--- config.mk ---
export PLATFORM = ihp-sg13g2
export DESIGN_NAME = instruction_fetch
export DESIGN_NICKNAME = d
export VERILOG_FILES = /design/src/rtl/cpu_pkg.sv /design/src/rtl/fetch_skid_buffer.sv /design/src/rtl/instruction_fetch.sv
export SDC_FILE = /design/constraint.sdc
export NUM_CORES = 1
export LEC_CHECK = 0
export BUFFER_PORTS_ARGS = -buffer_cell sg13g2_buf_2
export CELL_PAD_IN_SITES_DETAIL_PLACEMENT = 0
export CELL_PAD_IN_SITES_GLOBAL_PLACEMENT = 1
export CORE_ASPECT_RATIO = 0.8
export CORE_UTILIZATION = 50
export DETAILED_ROUTE_END_ITERATION = 6
export GPL_TIMING_DRIVEN = 1
export PLACE_DENSITY_LB_ADDON = 0.1
export SYNTH_ARGS = -nofsm -noshare
export SYNTH_HDL_FRONTEND = slang
export SYNTH_HIERARCHICAL = 1
export SYNTH_SLANG_ARGS = --single-unit
--- constraint.sdc ---
create_clock -name clk -period 5.19 [get_ports clk]
set_input_delay 0 -clock clk [delete_from_list [all_inputs] [get_ports clk]]
set_output_delay 0 -clock clk [all_outputs]
set_load 0.05 [all_outputs]
--- src/rtl/cpu_pkg.sv ---
// Shared CPU definitions: fetch FSM encodings, reset address and the NOP word.
package cpu_pkg;

  typedef enum logic [1:0] {
    ST_IDLE   = 2'd0,
    ST_WAIT   = 2'd1,
    ST_SQUASH = 2'd2,
    ST_FULL   = 2'd3
  } if_state_e;

  localparam logic [31:0] RESET_PC_DEFAULT = 32'h0000_0000;
  localparam logic [31:0] NOP_WORD         = 32'h0000_0000;

  function automatic logic [31:0] align_word(input logic [31:0] addr);
    return {addr[31:2], 2'b00};
  endfunction

endpackage

--- src/rtl/fetch_skid_buffer.sv ---
// IF/ID pipeline register with a one-entry skid buffer that catches a word
// arriving while decode is stalled.
module fetch_skid_buffer
  import cpu_pkg::*;
(
  input  logic        clk,
  input  logic        rstb,
  input  logic        flush,
  input  logic        stall,
  input  logic        in_valid,
  input  logic [31:0] in_instr,
  input  logic [31:0] in_pc,
  output logic        skid_write,
  output logic        skid_valid,
  output logic [31:0] instr_out,
  output logic [31:0] pc_out,
  output logic        instr_valid
);

  logic [31:0] instr_q, instr_d;
  logic [31:0] pc_q, pc_d;
  logic        valid_q, valid_d;
  logic [31:0] skid_instr_q, skid_instr_d;
  logic [31:0] skid_pc_q, skid_pc_d;
  logic        skid_valid_q, skid_valid_d;
  logic        advance;

  // IF/ID may take a new entry when it is empty or decode is ready.
  assign advance = !valid_q || !stall;

  always_comb begin
    instr_d      = instr_q;
    pc_d         = pc_q;
    valid_d      = valid_q;
    skid_instr_d = skid_instr_q;
    skid_pc_d    = skid_pc_q;
    skid_valid_d = skid_valid_q;
    skid_write   = 1'b0;
    if (flush) begin
      valid_d      = 1'b0;
      skid_valid_d = 1'b0;
    end else if (advance) begin
      if (skid_valid_q) begin
        instr_d      = skid_instr_q;
        pc_d         = skid_pc_q;
        valid_d      = 1'b1;
        skid_valid_d = in_valid;
        skid_write   = in_valid;
        if (in_valid) begin
          skid_instr_d = in_instr;
          skid_pc_d    = in_pc;
        end
      end else if (in_valid) begin
        instr_d = in_instr;
        pc_d    = in_pc;
        valid_d = 1'b1;
      end else begin
        valid_d = 1'b0;
      end
    end else if (in_valid) begin
      skid_instr_d = in_instr;
      skid_pc_d    = in_pc;
      skid_valid_d = 1'b1;
      skid_write   = 1'b1;
    end
  end

  always_ff @(posedge clk or negedge rstb) begin
    if (!rstb) begin
      instr_q      <= NOP_WORD;
      pc_q         <= 32'h0000_0000;
      valid_q      <= 1'b0;
      skid_instr_q <= NOP_WORD;
      skid_pc_q    <= 32'h0000_0000;
      skid_valid_q <= 1'b0;
    end else begin
      instr_q      <= instr_d;
      pc_q         <= pc_d;
      valid_q      <= valid_d;
      skid_instr_q <= skid_instr_d;
      skid_pc_q    <= skid_pc_d;
      skid_valid_q <= skid_valid_d;
    end
  end

  assign instr_out   = instr_q;
  assign pc_out      = pc_q;
  assign instr_valid = valid_q;
  assign skid_valid  = skid_valid_q;

endmodule

--- src/rtl/instruction_fetch.sv ---
// Instruction fetch: single-outstanding-request memory FSM and fetch PC,
// feeding the IF/ID register through fetch_skid_buffer.
module instruction_fetch
  import cpu_pkg::*;
#(
  parameter logic [31:0] RESET_PC = RESET_PC_DEFAULT
) (
  input  logic        clk,
  input  logic        rstb,
  output logic        imem_req,
  output logic [31:0] imem_addr,
  input  logic [31:0] imem_rdata,
  input  logic        imem_valid,
  input  logic        stall,
  input  logic        redirect_valid,
  input  logic [31:0] redirect_pc,
  output logic [31:0] instr_out,
  output logic [31:0] pc_out,
  output logic [31:0] pc_plus4,
  output logic        instr_valid
);

  if_state_e   state_q, state_d;
  logic [31:0] fetch_pc_q, fetch_pc_d;
  logic [31:0] req_addr_q, req_addr_d;
  logic        buf_in_valid;
  logic        skid_write;
  logic        skid_valid;
  logic        outstanding;

  assign outstanding  = (state_q == ST_WAIT) || (state_q == ST_SQUASH);
  assign buf_in_valid = (state_q == ST_WAIT) && imem_valid && !redirect_valid;

  always_comb begin
    state_d    = state_q;
    fetch_pc_d = fetch_pc_q;
    req_addr_d = req_addr_q;
    if (redirect_valid) begin
      fetch_pc_d = align_word(redirect_pc);
      // A request still in flight must be drained before a new one is issued.
      state_d = (outstanding && !imem_valid) ? ST_SQUASH : ST_IDLE;
    end else begin
      unique case (state_q)
        ST_IDLE: begin
          state_d    = ST_WAIT;
          req_addr_d = fetch_pc_q;
        end
        ST_WAIT: begin
          if (imem_valid) begin
            fetch_pc_d = fetch_pc_q + 32'd4;
            if (skid_write) begin
              state_d = ST_FULL;
            end else begin
              req_addr_d = fetch_pc_q + 32'd4;
            end
          end
        end
        ST_SQUASH: begin
          if (imem_valid) state_d = ST_IDLE;
        end
        ST_FULL: begin
          if (!stall) begin
            state_d    = ST_WAIT;
            req_addr_d = fetch_pc_q;
          end
        end
        default: state_d = ST_IDLE;
      endcase
    end
  end

  always_ff @(posedge clk or negedge rstb) begin
    if (!rstb) begin
      state_q    <= ST_IDLE;
      fetch_pc_q <= RESET_PC;
      req_addr_q <= RESET_PC;
    end else begin
      state_q    <= state_d;
      fetch_pc_q <= fetch_pc_d;
      req_addr_q <= req_addr_d;
    end
  end

  assign imem_req  = outstanding;
  assign imem_addr = req_addr_q;

  fetch_skid_buffer u_skid (
    .clk         (clk),
    .rstb        (rstb),
    .flush       (redirect_valid),
    .stall       (stall),
    .in_valid    (buf_in_valid),
    .in_instr    (imem_rdata),
    .in_pc       (req_addr_q),
    .skid_write  (skid_write),
    .skid_valid  (skid_valid),
    .instr_out   (instr_out),
    .pc_out      (pc_out),
    .instr_valid (instr_valid)
  );

  assign pc_plus4 = pc_out + 32'd4;

endmodule

Yosys cells after proc, flatten, opt, wreduce, memory -nomap -nowiden:

Index checks and enable logic that the tools add are counted.

* flip-flop bits (word level): 196
* word-level logic and storage cells: 78
* output and inout bits: 130
* bits of input ports: 69

* reduce and logical (&&, ||, !) cells: 21
* $add $sub $neg: 2
* equal/unequal tests: 11
* bitwise logic cells: 1
* mux-type cells: 34

Operators with widths (count)
* 32-bit 2-to-1 mux: 16
* 32-bit case mux with 3 select lines: 1
* 32-bit by 3-bit adder with 32-bit output (second input constant): 2
* 2-bit 2-to-1 mux: 6
* 3-bit != test (second input constant): 4
* 1-bit 2-to-1 mux: 10
* 2-bit case mux with 4 select lines: 1
* 2-bit nonzero test: 4
* 2-bit != test (second input constant): 3
* 3-bit nonzero test: 2
* 5-bit AND reduction: 1
* 2-bit equality test (second input constant): 2
* 1-bit zero test: 4
* 2-bit AND reduction: 2
* 4-bit AND reduction: 1
* 1-bit logical AND: 3
* 3-bit AND reduction: 1
* 2-bit by 1-bit equality test with 1-bit output (second input constant): 1
* 2-bit zero test: 1
* 1-bit logical OR: 2
* 2-bit by 1-bit != test with 1-bit output (second input constant): 1
* 1-bit inverter: 1

Logic depth before layout (Yosys ltp):

Gate-level depths: netlist (run 1).

* depth after elaboration: 10
* gate-level depth with buffers: 17
* depth with buffers taken out: 10

Hierarchy:

The synthesis (run 1) kept the hierarchy.

Modules (own cells, without submodules)
* fetch_skid_buffer: cells each 356, times used 1, sequential area each 6368.5 µm², area an instance 10663.2 µm²
* instruction_fetch: cells each 469, times used 1, sequential area each 3037.3 µm², area an instance 7074.3 µm²

Worst setup path before layout (run 1):

Ideal clock, no wire load.

* path type: register -> register
* start point: reg state_q[0]
* end point: reg req_addr_q[28] (netlist: imem_addr[28])
* setup time: 0.124 ns
* path buffers: 8
* path slack: 3.335 ns
* data required time: 5.066 ns
* arrival: 1.731 ns
* cell stages (with the launch flop): 18
* period minus slack after synthesis: 1.855 ns
* cell sequence: dfrbpq_1 > buf_2 > nand3b_1 > buf_2 > nor2_1 > nor2b_1 > o21ai_1 > buf_4 > buf_16 > buf_16 > inv_1 > nand2b_1 > a21o_1 > a21oi_1 > buf_1 > buf_1 > buf_1 > a21oi_1

* longest elaborated chain between the ends: 8
* elaborated cells between the ends (all ways): 15
* classes of those cells: 5 x eq/ne; 5 x mux; 5 x reduce/logical

RTL lines
* start: declaration: line instruction_fetch.sv:23 `if_state_e state_q, state_d;`
* start signal: assignment: line instruction_fetch.sv:78 `state_q <= state_d;`
* 2-bit by 1-bit equality test with 1-bit output *: line instruction_fetch.sv:32 `assign buf_in_valid = (state_q == ST_WAIT) && imem_valid && !redirect_valid;`
* 1-bit logical AND * (2 in series): line instruction_fetch.sv:32
* net buf_in_valid: line instruction_fetch.sv:26 `logic buf_in_valid;`
* 1-bit 2-to-1 mux, on equally long branches: line fetch_skid_buffer.sv:60, fetch_skid_buffer.sv:43
* 1-bit 2-to-1 mux *: line fetch_skid_buffer.sv:42 `end else if (advance) begin`
* 1-bit 2-to-1 mux *: line fetch_skid_buffer.sv:39 `if (flush) begin`
* net skid_write: line instruction_fetch.sv:27 `logic skid_write;`
* 2-bit != test (no source line) *
* 5-bit AND reduction (no source line) *
* end signal: assignment: line instruction_fetch.sv:80 `req_addr_q <= req_addr_d;`
* end: declaration: line instruction_fetch.sv:25 `logic [31:0] req_addr_q, req_addr_d;`

The timed path passes the listed nets; every way through them passes the cells marked *.
A chain may end at the register's enable or synchronous reset.

Worst setup path after layout (run 1):

* start point: reg state_q[0]
* end point: reg req_addr_q[19] (netlist: imem_addr[19])

The elaborated chain is that of the path after synthesis.

==> results of run 1 <==
-- layer usage --
metal,track usage,share of wire,vias up
Metal5,0,0,-
Metal4,0,0.0094,0
Metal3,0.141,0.43,63
Metal2,0.230,0.56,3158
Metal1,-,-,3701
-- through the flow --
stage	instances	hold WS (ns)	setup slack (ns)	cell area, um2
global route	1175	0.157	2.70	22000
global placement	1045	0.167	3.01	19100
detailed placement	1045	0.168	2.95	19100
finish	1175	0.168	2.94	22000
floorplan	830	0.0527	3.33	17800
CTS	1175	0.146	2.93	22000
-- worst max-delay path, cell delays in order, from the launching register on --
cell and delay [ns]:
dfrbpq_1 0.21, nand3b_1 0.34, nor2_1 0.28, nor2b_1 0.16
o21ai_1 0.08, inv_1 0.07, nand2b_1 0.08, a21o_1 0.11
a21oi_1 0.15, buf_1 0.19, buf_1 0.16, buf_1 0.16
nor2_1 0.08, a21oi_1 0.04
-- flip-flops by register name, summed over array words and instances, names as in the netlist --
register,flops
fetch_pc_q,30
imem_addr,30
state_q,2
u_skid/instr_out,32
u_skid/instr_valid,1
u_skid/pc_out,32
u_skid/skid_instr_q,32
u_skid/skid_pc_q,32
u_skid/skid_valid,1
-- timing repair --
| action | CTS | global route |
|---|---|---|
| setup endpoints to repair | 0 | 0 |
| hold buffers | 81 | 0 |
| endpoints found under the hold margin | 100 | 0 |
-- cells in the mapped netlist --
cell type / number / area [um2]
xor2_1: 17 / 247
buf_1: 33 / 240
or4_1: 2 / 29.0
nand2b_1: 3 / 27.2
nand3b_1: 4 / 50.8
buf_16: 11 / 499
nand3_1: 24 / 218
dfrbpq_1: 192 / 9410
and4_1: 4 / 58.1
nor2_2: 1 / 10.9
or3_1: 2 / 25.4
buf_4: 8 / 116
o21ai_1: 34 / 308
inv_1: 12 / 65.3
nand2_1: 50 / 363
buf_2: 11 / 99.8
a22oi_1: 1 / 10.8
nor2b_1: 2 / 18.1
nand4_1: 12 / 131
nor3_1: 34 / 308
and2_1: 3 / 27.2
and2_2: 1 / 10.9
xnor2_1: 73 / 1060
a21o_1: 1 / 12.7
nor4_1: 4 / 43.5
nor4_2: 1 / 21.8
tielo: 1 / 7.26
or2_1: 4 / 36.3
a21oi_1: 33 / 299
mux2_1: 188 / 3410
buf_8: 4 / 94.3
and3_1: 2 / 25.4
mux2_2: 5 / 99.8
nor3_2: 1 / 16.3
nor2_1: 47 / 341
-- final cells by class --
cell class / count / area (um2)
fillers: 1665 / 13000
flip-flops and latches: 192 / 9410
multi-input cells: 553 / 7210
repair buffers: 363 / 3720
clock buffers: 49 / 1500
inverters: 12 / 65.3
tie cells: 6 / 43.5
-- worst paths after layout --
kind                                     startpoint                       to  slack [ns]  cells after the start
worst max-delay path                     state_q[0]            imem_addr[19]        2.94                     13
worst min-delay path                redirect_pc[14]           fetch_pc_q[14]        0.17                      4
worst max register to register           state_q[0]            imem_addr[19]        2.94                     13
worst min register to register  u_skid/instr_out[7]      u_skid/instr_out[7]        0.31                      1
max in group asynchronous                      rstb           fetch_pc_q[10]        3.91                      6
min in group asynchronous                      rstb  u_skid/skid_instr_q[25]        0.23                      2
-- cell families (layout without fill, tap and decap cells) --
| kind of cell | Yosys count | in the layout | share of synthesized area |
|---|---|---|---|
| and+or+nand+nor | 201 | 201 | 0.0993 |
| muxes | 193 | 193 | 0.198 |
| DFF | 192 | 192 | 0.530 |
| xor gates and xnor gates | 90 | 90 | 0.0736 |
| buffers and inverters | 79 | 424 | 0.0628 |
| AOI/OAI and AO/OA | 69 | 69 | 0.0356 |
| other | 1 | 6 | 0.000409 |
-- where the power goes --
group / total (mW) / switching, mW / internal [mW]
Clock: 1.36 / 0.446 / 0.914
Sequential: 2.53 / 0.193 / 2.34
Combinational: 1.20 / 0.787 / 0.414
==> metrics.txt, run 1 <==
Metal3 wire len about 15000 um; post-route ant nets 0; CP arrival 2.49 ns; Final GP Congestion about 0.58; LEAKAGE 993 nW; IO Pins 199; YS warnings 4; antenna diode count 0; Residual DRC 0; Slew headroom 0.821; Final Hold Viols 0; #FFs+latches synth 192; DP HPWL 26000 um; Routed WL 34100 um; Metal2 WL 19200 um; library cells used by synthesis 35; Required @ worst endpoint around 5.4 ns; GR Overflow Total 0; total power a little over 5 mW; # Taps 0; RSZ-0062 raised after global routing false; worst skew pair latency 0.37 ns; root buf cell buf_8; largest net degree at the start of global routing 17; core area approximately 0.035 mm2; max-fanout violation count 1; # resized after CTS 0; via count slightly below 7000; Die Area roughly 0.050 mm2; Setup-failing EPs final 0; Total Routing Usage GR 0.0902; Die Ht 203 um; clk sinks 192; vias in the first global route 7617; Mean Syn Cell Area 21.5 um2; Worst Setup Start Kind flip-flop; Metal4 wire len 322 um; TritonCTS clock tree built; antenna violations before repair 0; Setup Fix Bufs, Post-CTS 0; Setup CP Type reg -> reg; first-pass GRT wire length ~54000 um; Initial Util 0.507; die width 246 um; Final TNS setup 0 ns; Clock Skews 0.00475 ns; sequential fraction of the synthesis area 0.530; fmax 445 MHz; most frequent cells in the layout buf_2, dfrbpq_1, mux2_1, buf_1, dlygate4sd3_1; max-cap violations 0; Gate Count Post-Synth a little over 800; failing checks fanout limit; worst hold path class in -> reg; # nets final roughly 1200; CTS buffer count 49; H-tree depth 5; # rows 44; Initial DRC Count 359; Crit. End Element flip-flop; final core occ 0.628; slew at the pin with the worst max-slew slack 0.448 ns; Cell Area, Synth 0.0177 mm2; Power per Cell Area 232 mW/mm2; Period minus WS final 2.25 ns; crit path max fanout 8; synthesis-to-finish area growth 23.8%; number of port buffers 194; vias per cell a little under 6; CTS max path bufs 3; count of pins over their slew limit 0; WL/cell a little under 30 um; router iterations before antenna repair 4; commonest non-fill, non-tap cell in the layout buf_2; Worst IR Drop VDD 2.65 mV; status finished, violations left; share of cells above drive strength 1 0.214; period utilization 0.433; Reg clk slew, reported paths 0.03 ns
Power figures use the tool's default switching activity.
==> run 2, diff against run 1 <==
- ABC_AREA: default -> 1
- CORE_UTILIZATION: 50 -> 40
- clock period: 5.19 -> 1.9 ns (I/O delays scaled with it)
==> run 2 against run 1 <==
  * Register-to-register slack got worse by 3.1 ns
  * The run ends with fanout limit, setup timing unresolved
  * Sequential power rose to 2.7 times the previous value
  * Power rose to 2.7 times the previous value
  * Clock skew rose by 0.0020 ns
  * Cell count rose by 50%
  * First-iteration DRC count rose by 13%
  * Critical endpoint is now pc_plus4[26]
  * Critical path type is now reg -> out
  * Combinational power rose to 2.6 times the previous value
  * Highest routed layer unchanged
  * Flip-flop and latch count did not move
  * Worst hold slack got worse by 0.14 ns
==> metrics.txt, run 2 <==
IO Pins 199 (unchanged); antenna diode count 0 (unchanged); core area 0.0453 mm2 (+29%); sequential fraction of the synthesis area 0.510 (-0.0199); slew at the pin with the worst max-slew slack 0.242 ns (-0.206 ns); synthesis-to-finish area growth 30.8%; largest area contributor in the netlist dfrbpq_1; Sequential Area 0.00941 mm2 (about the same); Final Hold Viols 0 (unchanged); Mean Syn Cell Area 14.4 um2 (-33%); share of cells above drive strength 1 0.183 (-0.0313); antenna violations before repair 0 (unchanged); Period minus WS final about 2.6 ns; first-pass GRT wire length 65600 um (+22%); LEAKAGE 1460 nW (+47%); Final GP Congestion 0.556 (-3.9%); Initial DRC Count 406 (+13%); max-fanout violation count 1 (unchanged); Synth top area share 0.510 (-0.0199); # nets final 1826 (+47%); GR Overflow Total 0 (unchanged); crit path max fanout 3 (-5); CP arrival 2.59 ns (+0.10 ns); RSZ-0062 raised after global routing true; failing checks fanout limit, setup timing; Setup CP Type reg -> out; max-cap violations 0 (unchanged); main flop type after synthesis dfrbpq_1; root buf cell buf_8; library cells used by synthesis 25 (-29%); WL/cell 23.9 um (-18%); footprint of the multi-input gates 0.00747 mm2 (+3.6%); Post-Layout Inst Area 0.0241 mm2 (+9.8%); Residual DRC 0 (unchanged); Synth area leaders dfrbpq_1, nand2_1, nand3_1, o21ai_1, inv_1; Die Area 0.0624 mm2 (+25%); top post-synthesis cells by count nand2_1, dfrbpq_1, inv_1, nand3_1, o21ai_1; Slew headroom 0.903 (+0.0820); Power per Cell Area 568 mW/mm2 (+140%); Worst Setup Start Kind flip-flop; Required @ worst endpoint 1.90 ns (-3.53 ns); worst skew pair latency 0.37 ns (about the same); # Taps 0 (unchanged); clk sinks 192 (unchanged); FF-to-FF setup slack -0.20 ns (-3.14 ns); commonest non-fill, non-tap cell in the layout nand2_1; fmax between 300 and 400 MHz; Total Routing Usage GR 0.0880 (-0.00219); number of fill cells in the layout 2707 (+63%); via count 9307 (+34%); CTS buffer count 49 (unchanged); #FFs+latches synth 192 (unchanged); Worst IR Drop VDD 19.5 mV (+640%); Crit. End Element primary output; router iterations before antenna repair 4 (unchanged); area post-placement 0.0208 mm2 (+8.7%); Initial Util 0.407 (-0.100); # rows 50 (+14%); final setup margin -0.693 ns (-3.64 ns); post-route ant nets 0 (unchanged); most frequent cells in the layout nand2_1, buf_1, buf_2, dfrbpq_1, inv_1; Gate Count Post-Synth 1276 (+55%); Cell Area, Synth 0.0184 mm2 (+3.9%); Die Ht 227 um (+12%); YS warnings 4 (unchanged); H-tree depth 5 (unchanged); CTS max path bufs 3 (unchanged); vias in the first global route 9849 (+29%); cell with the most instances after synthesis nand2_1; Setup-failing EPs final 28 (+28); Reg clk slew, reported paths 0.03 ns (about the same); Clock Skews 0.00671 ns (+0.00196 ns); Routed WL 42000 um (+23%); largest net degree at the start of global routing 17 (unchanged); number of port buffers 194 (unchanged); status finished, violations left; TritonCTS clock tree built; worst hold path class in -> reg; period utilization 1.36; Min Hold Slack 0.0251 ns (-0.142 ns); die width 275 um (+12%); count of pins over their slew limit 0 (unchanged); DP HPWL 32100 um (+23%); vias per cell 5.29 (-10%)
run 2: cell count changes after synthesis, sizes merged, moves of 40 or more:
| cell | before | now |
|---|---|---|
| nand2 | 50 | 519 |
| mux2 | 193 | 0 |
| inv | 12 | 126 |
| nand3 | 24 | 107 |
| o21ai | 34 | 107 |
| xnor2 | 73 | 33 |
run 2: what timing repair did:
item / 4_1_cts / 5_1_grt
hold buffers: 67 / 0
cloned: 0 / 0
setup endpoints to repair: 28 / 76
setup buffers: 41 / 39
gates resized for setup: 25 / 42
pin swaps: 11 / 18
endpoints found under the hold margin: 97 / 0
run 2: cells by family (layout without fill, tap and decap cells):
| family | Yosys count | count (layout) | share of synthesized area |
|---|---|---|---|
| AO/OA/AOI/OAI | 152 | 152 | 0.0758 |
| buffers and inverters | 203 | 680 | 0.0882 |
| XOR/XNOR | 44 | 44 | 0.0347 |
| flip-flops | 192 | 192 | 0.510 |
| AND/OR/NAND/NOR | 684 | 684 | 0.291 |
| other | 1 | 6 | 0.000394 |
run 2: report_power, final:
| part | total [mW] | switching, mW | internal (mW) |
|---|---|---|---|
| clock network | 3.79 | 1.27 | 2.52 |
| registers | 6.74 | 0.393 | 6.34 |
| logic | 3.17 | 2.10 | 1.08 |
| total | 13.7 | 3.76 | 9.94 |
run 2: layout make-up:
class,instances,share of cell area
flip-flops and latches,192,0.391
multi-input cells,880,0.310
clock buffers,52,0.0633
repair buffers,502,0.206
tie cells,6,0.00181
inverters,126,0.0287
run 2: worst paths after layout:
kind	startpoint	end	cells after the start
worst min register to register	u_skid/instr_out[21]	u_skid/instr_out[21]	2
min in group asynchronous	rstb	u_skid/instr_out[4]	2
worst min-delay path	redirect_valid	fetch_pc_q[20]	4
worst max-delay path	u_skid/pc_out[3]	pc_plus4[26]	22
worst max register to register	fetch_pc_q[4]	imem_addr[28]	16
max in group asynchronous	rstb	fetch_pc_q[30]	4
run 2: per-layer routing:
metal,GRT usage,wire length [um],vias up
Metal5,0,0,-
Metal4,0,527,0
Metal3,0.148,19200,86
Metal2,0.210,22300,4105
Metal1,-,-,5116
run 2: worst max-delay path, cell delays in order (launching register included):
cell,delay (ns)
dfrbpq_2,0.18
nand3_1,0.11
nor2b_2,0.08
nand3_1,0.11
nor2b_2,0.10
nand2_2,0.07
nor2b_2,0.07
nand3_1,0.10
nor2b_2,0.08
nand2_2,0.06
nor2b_2,0.06
nand3_1,0.12
nor2b_2,0.12
nand2_2,0.08
nor2b_2,0.06
and2_1,0.10
nand3_1,0.12
buf_1,0.12
buf_8,0.08
inv_4,0.03
nand3_1,0.11
xnor2_1,0.15
buf_8,0.12
run 2: stage by stage:
step / setup slack (ns) / total power [mW] / std cells / utilization / setup TNS [ns]
global route: -0.954 / 14.2 / 1758 / 0.533 / -16.95
floorplan: -0.670 / 8.62 / 1281 / - / -8.83
detailed placement: -0.353 / 9.71 / 1594 / 0.459 / -3.79
CTS: -0.709 / 13.7 / 1754 / 0.527 / -9.96
global placement: -0.286 / 9.69 / 1594 / 0.459 / -2.93
finish: -0.693 / 13.7 / 1758 / 0.533 / -8.33
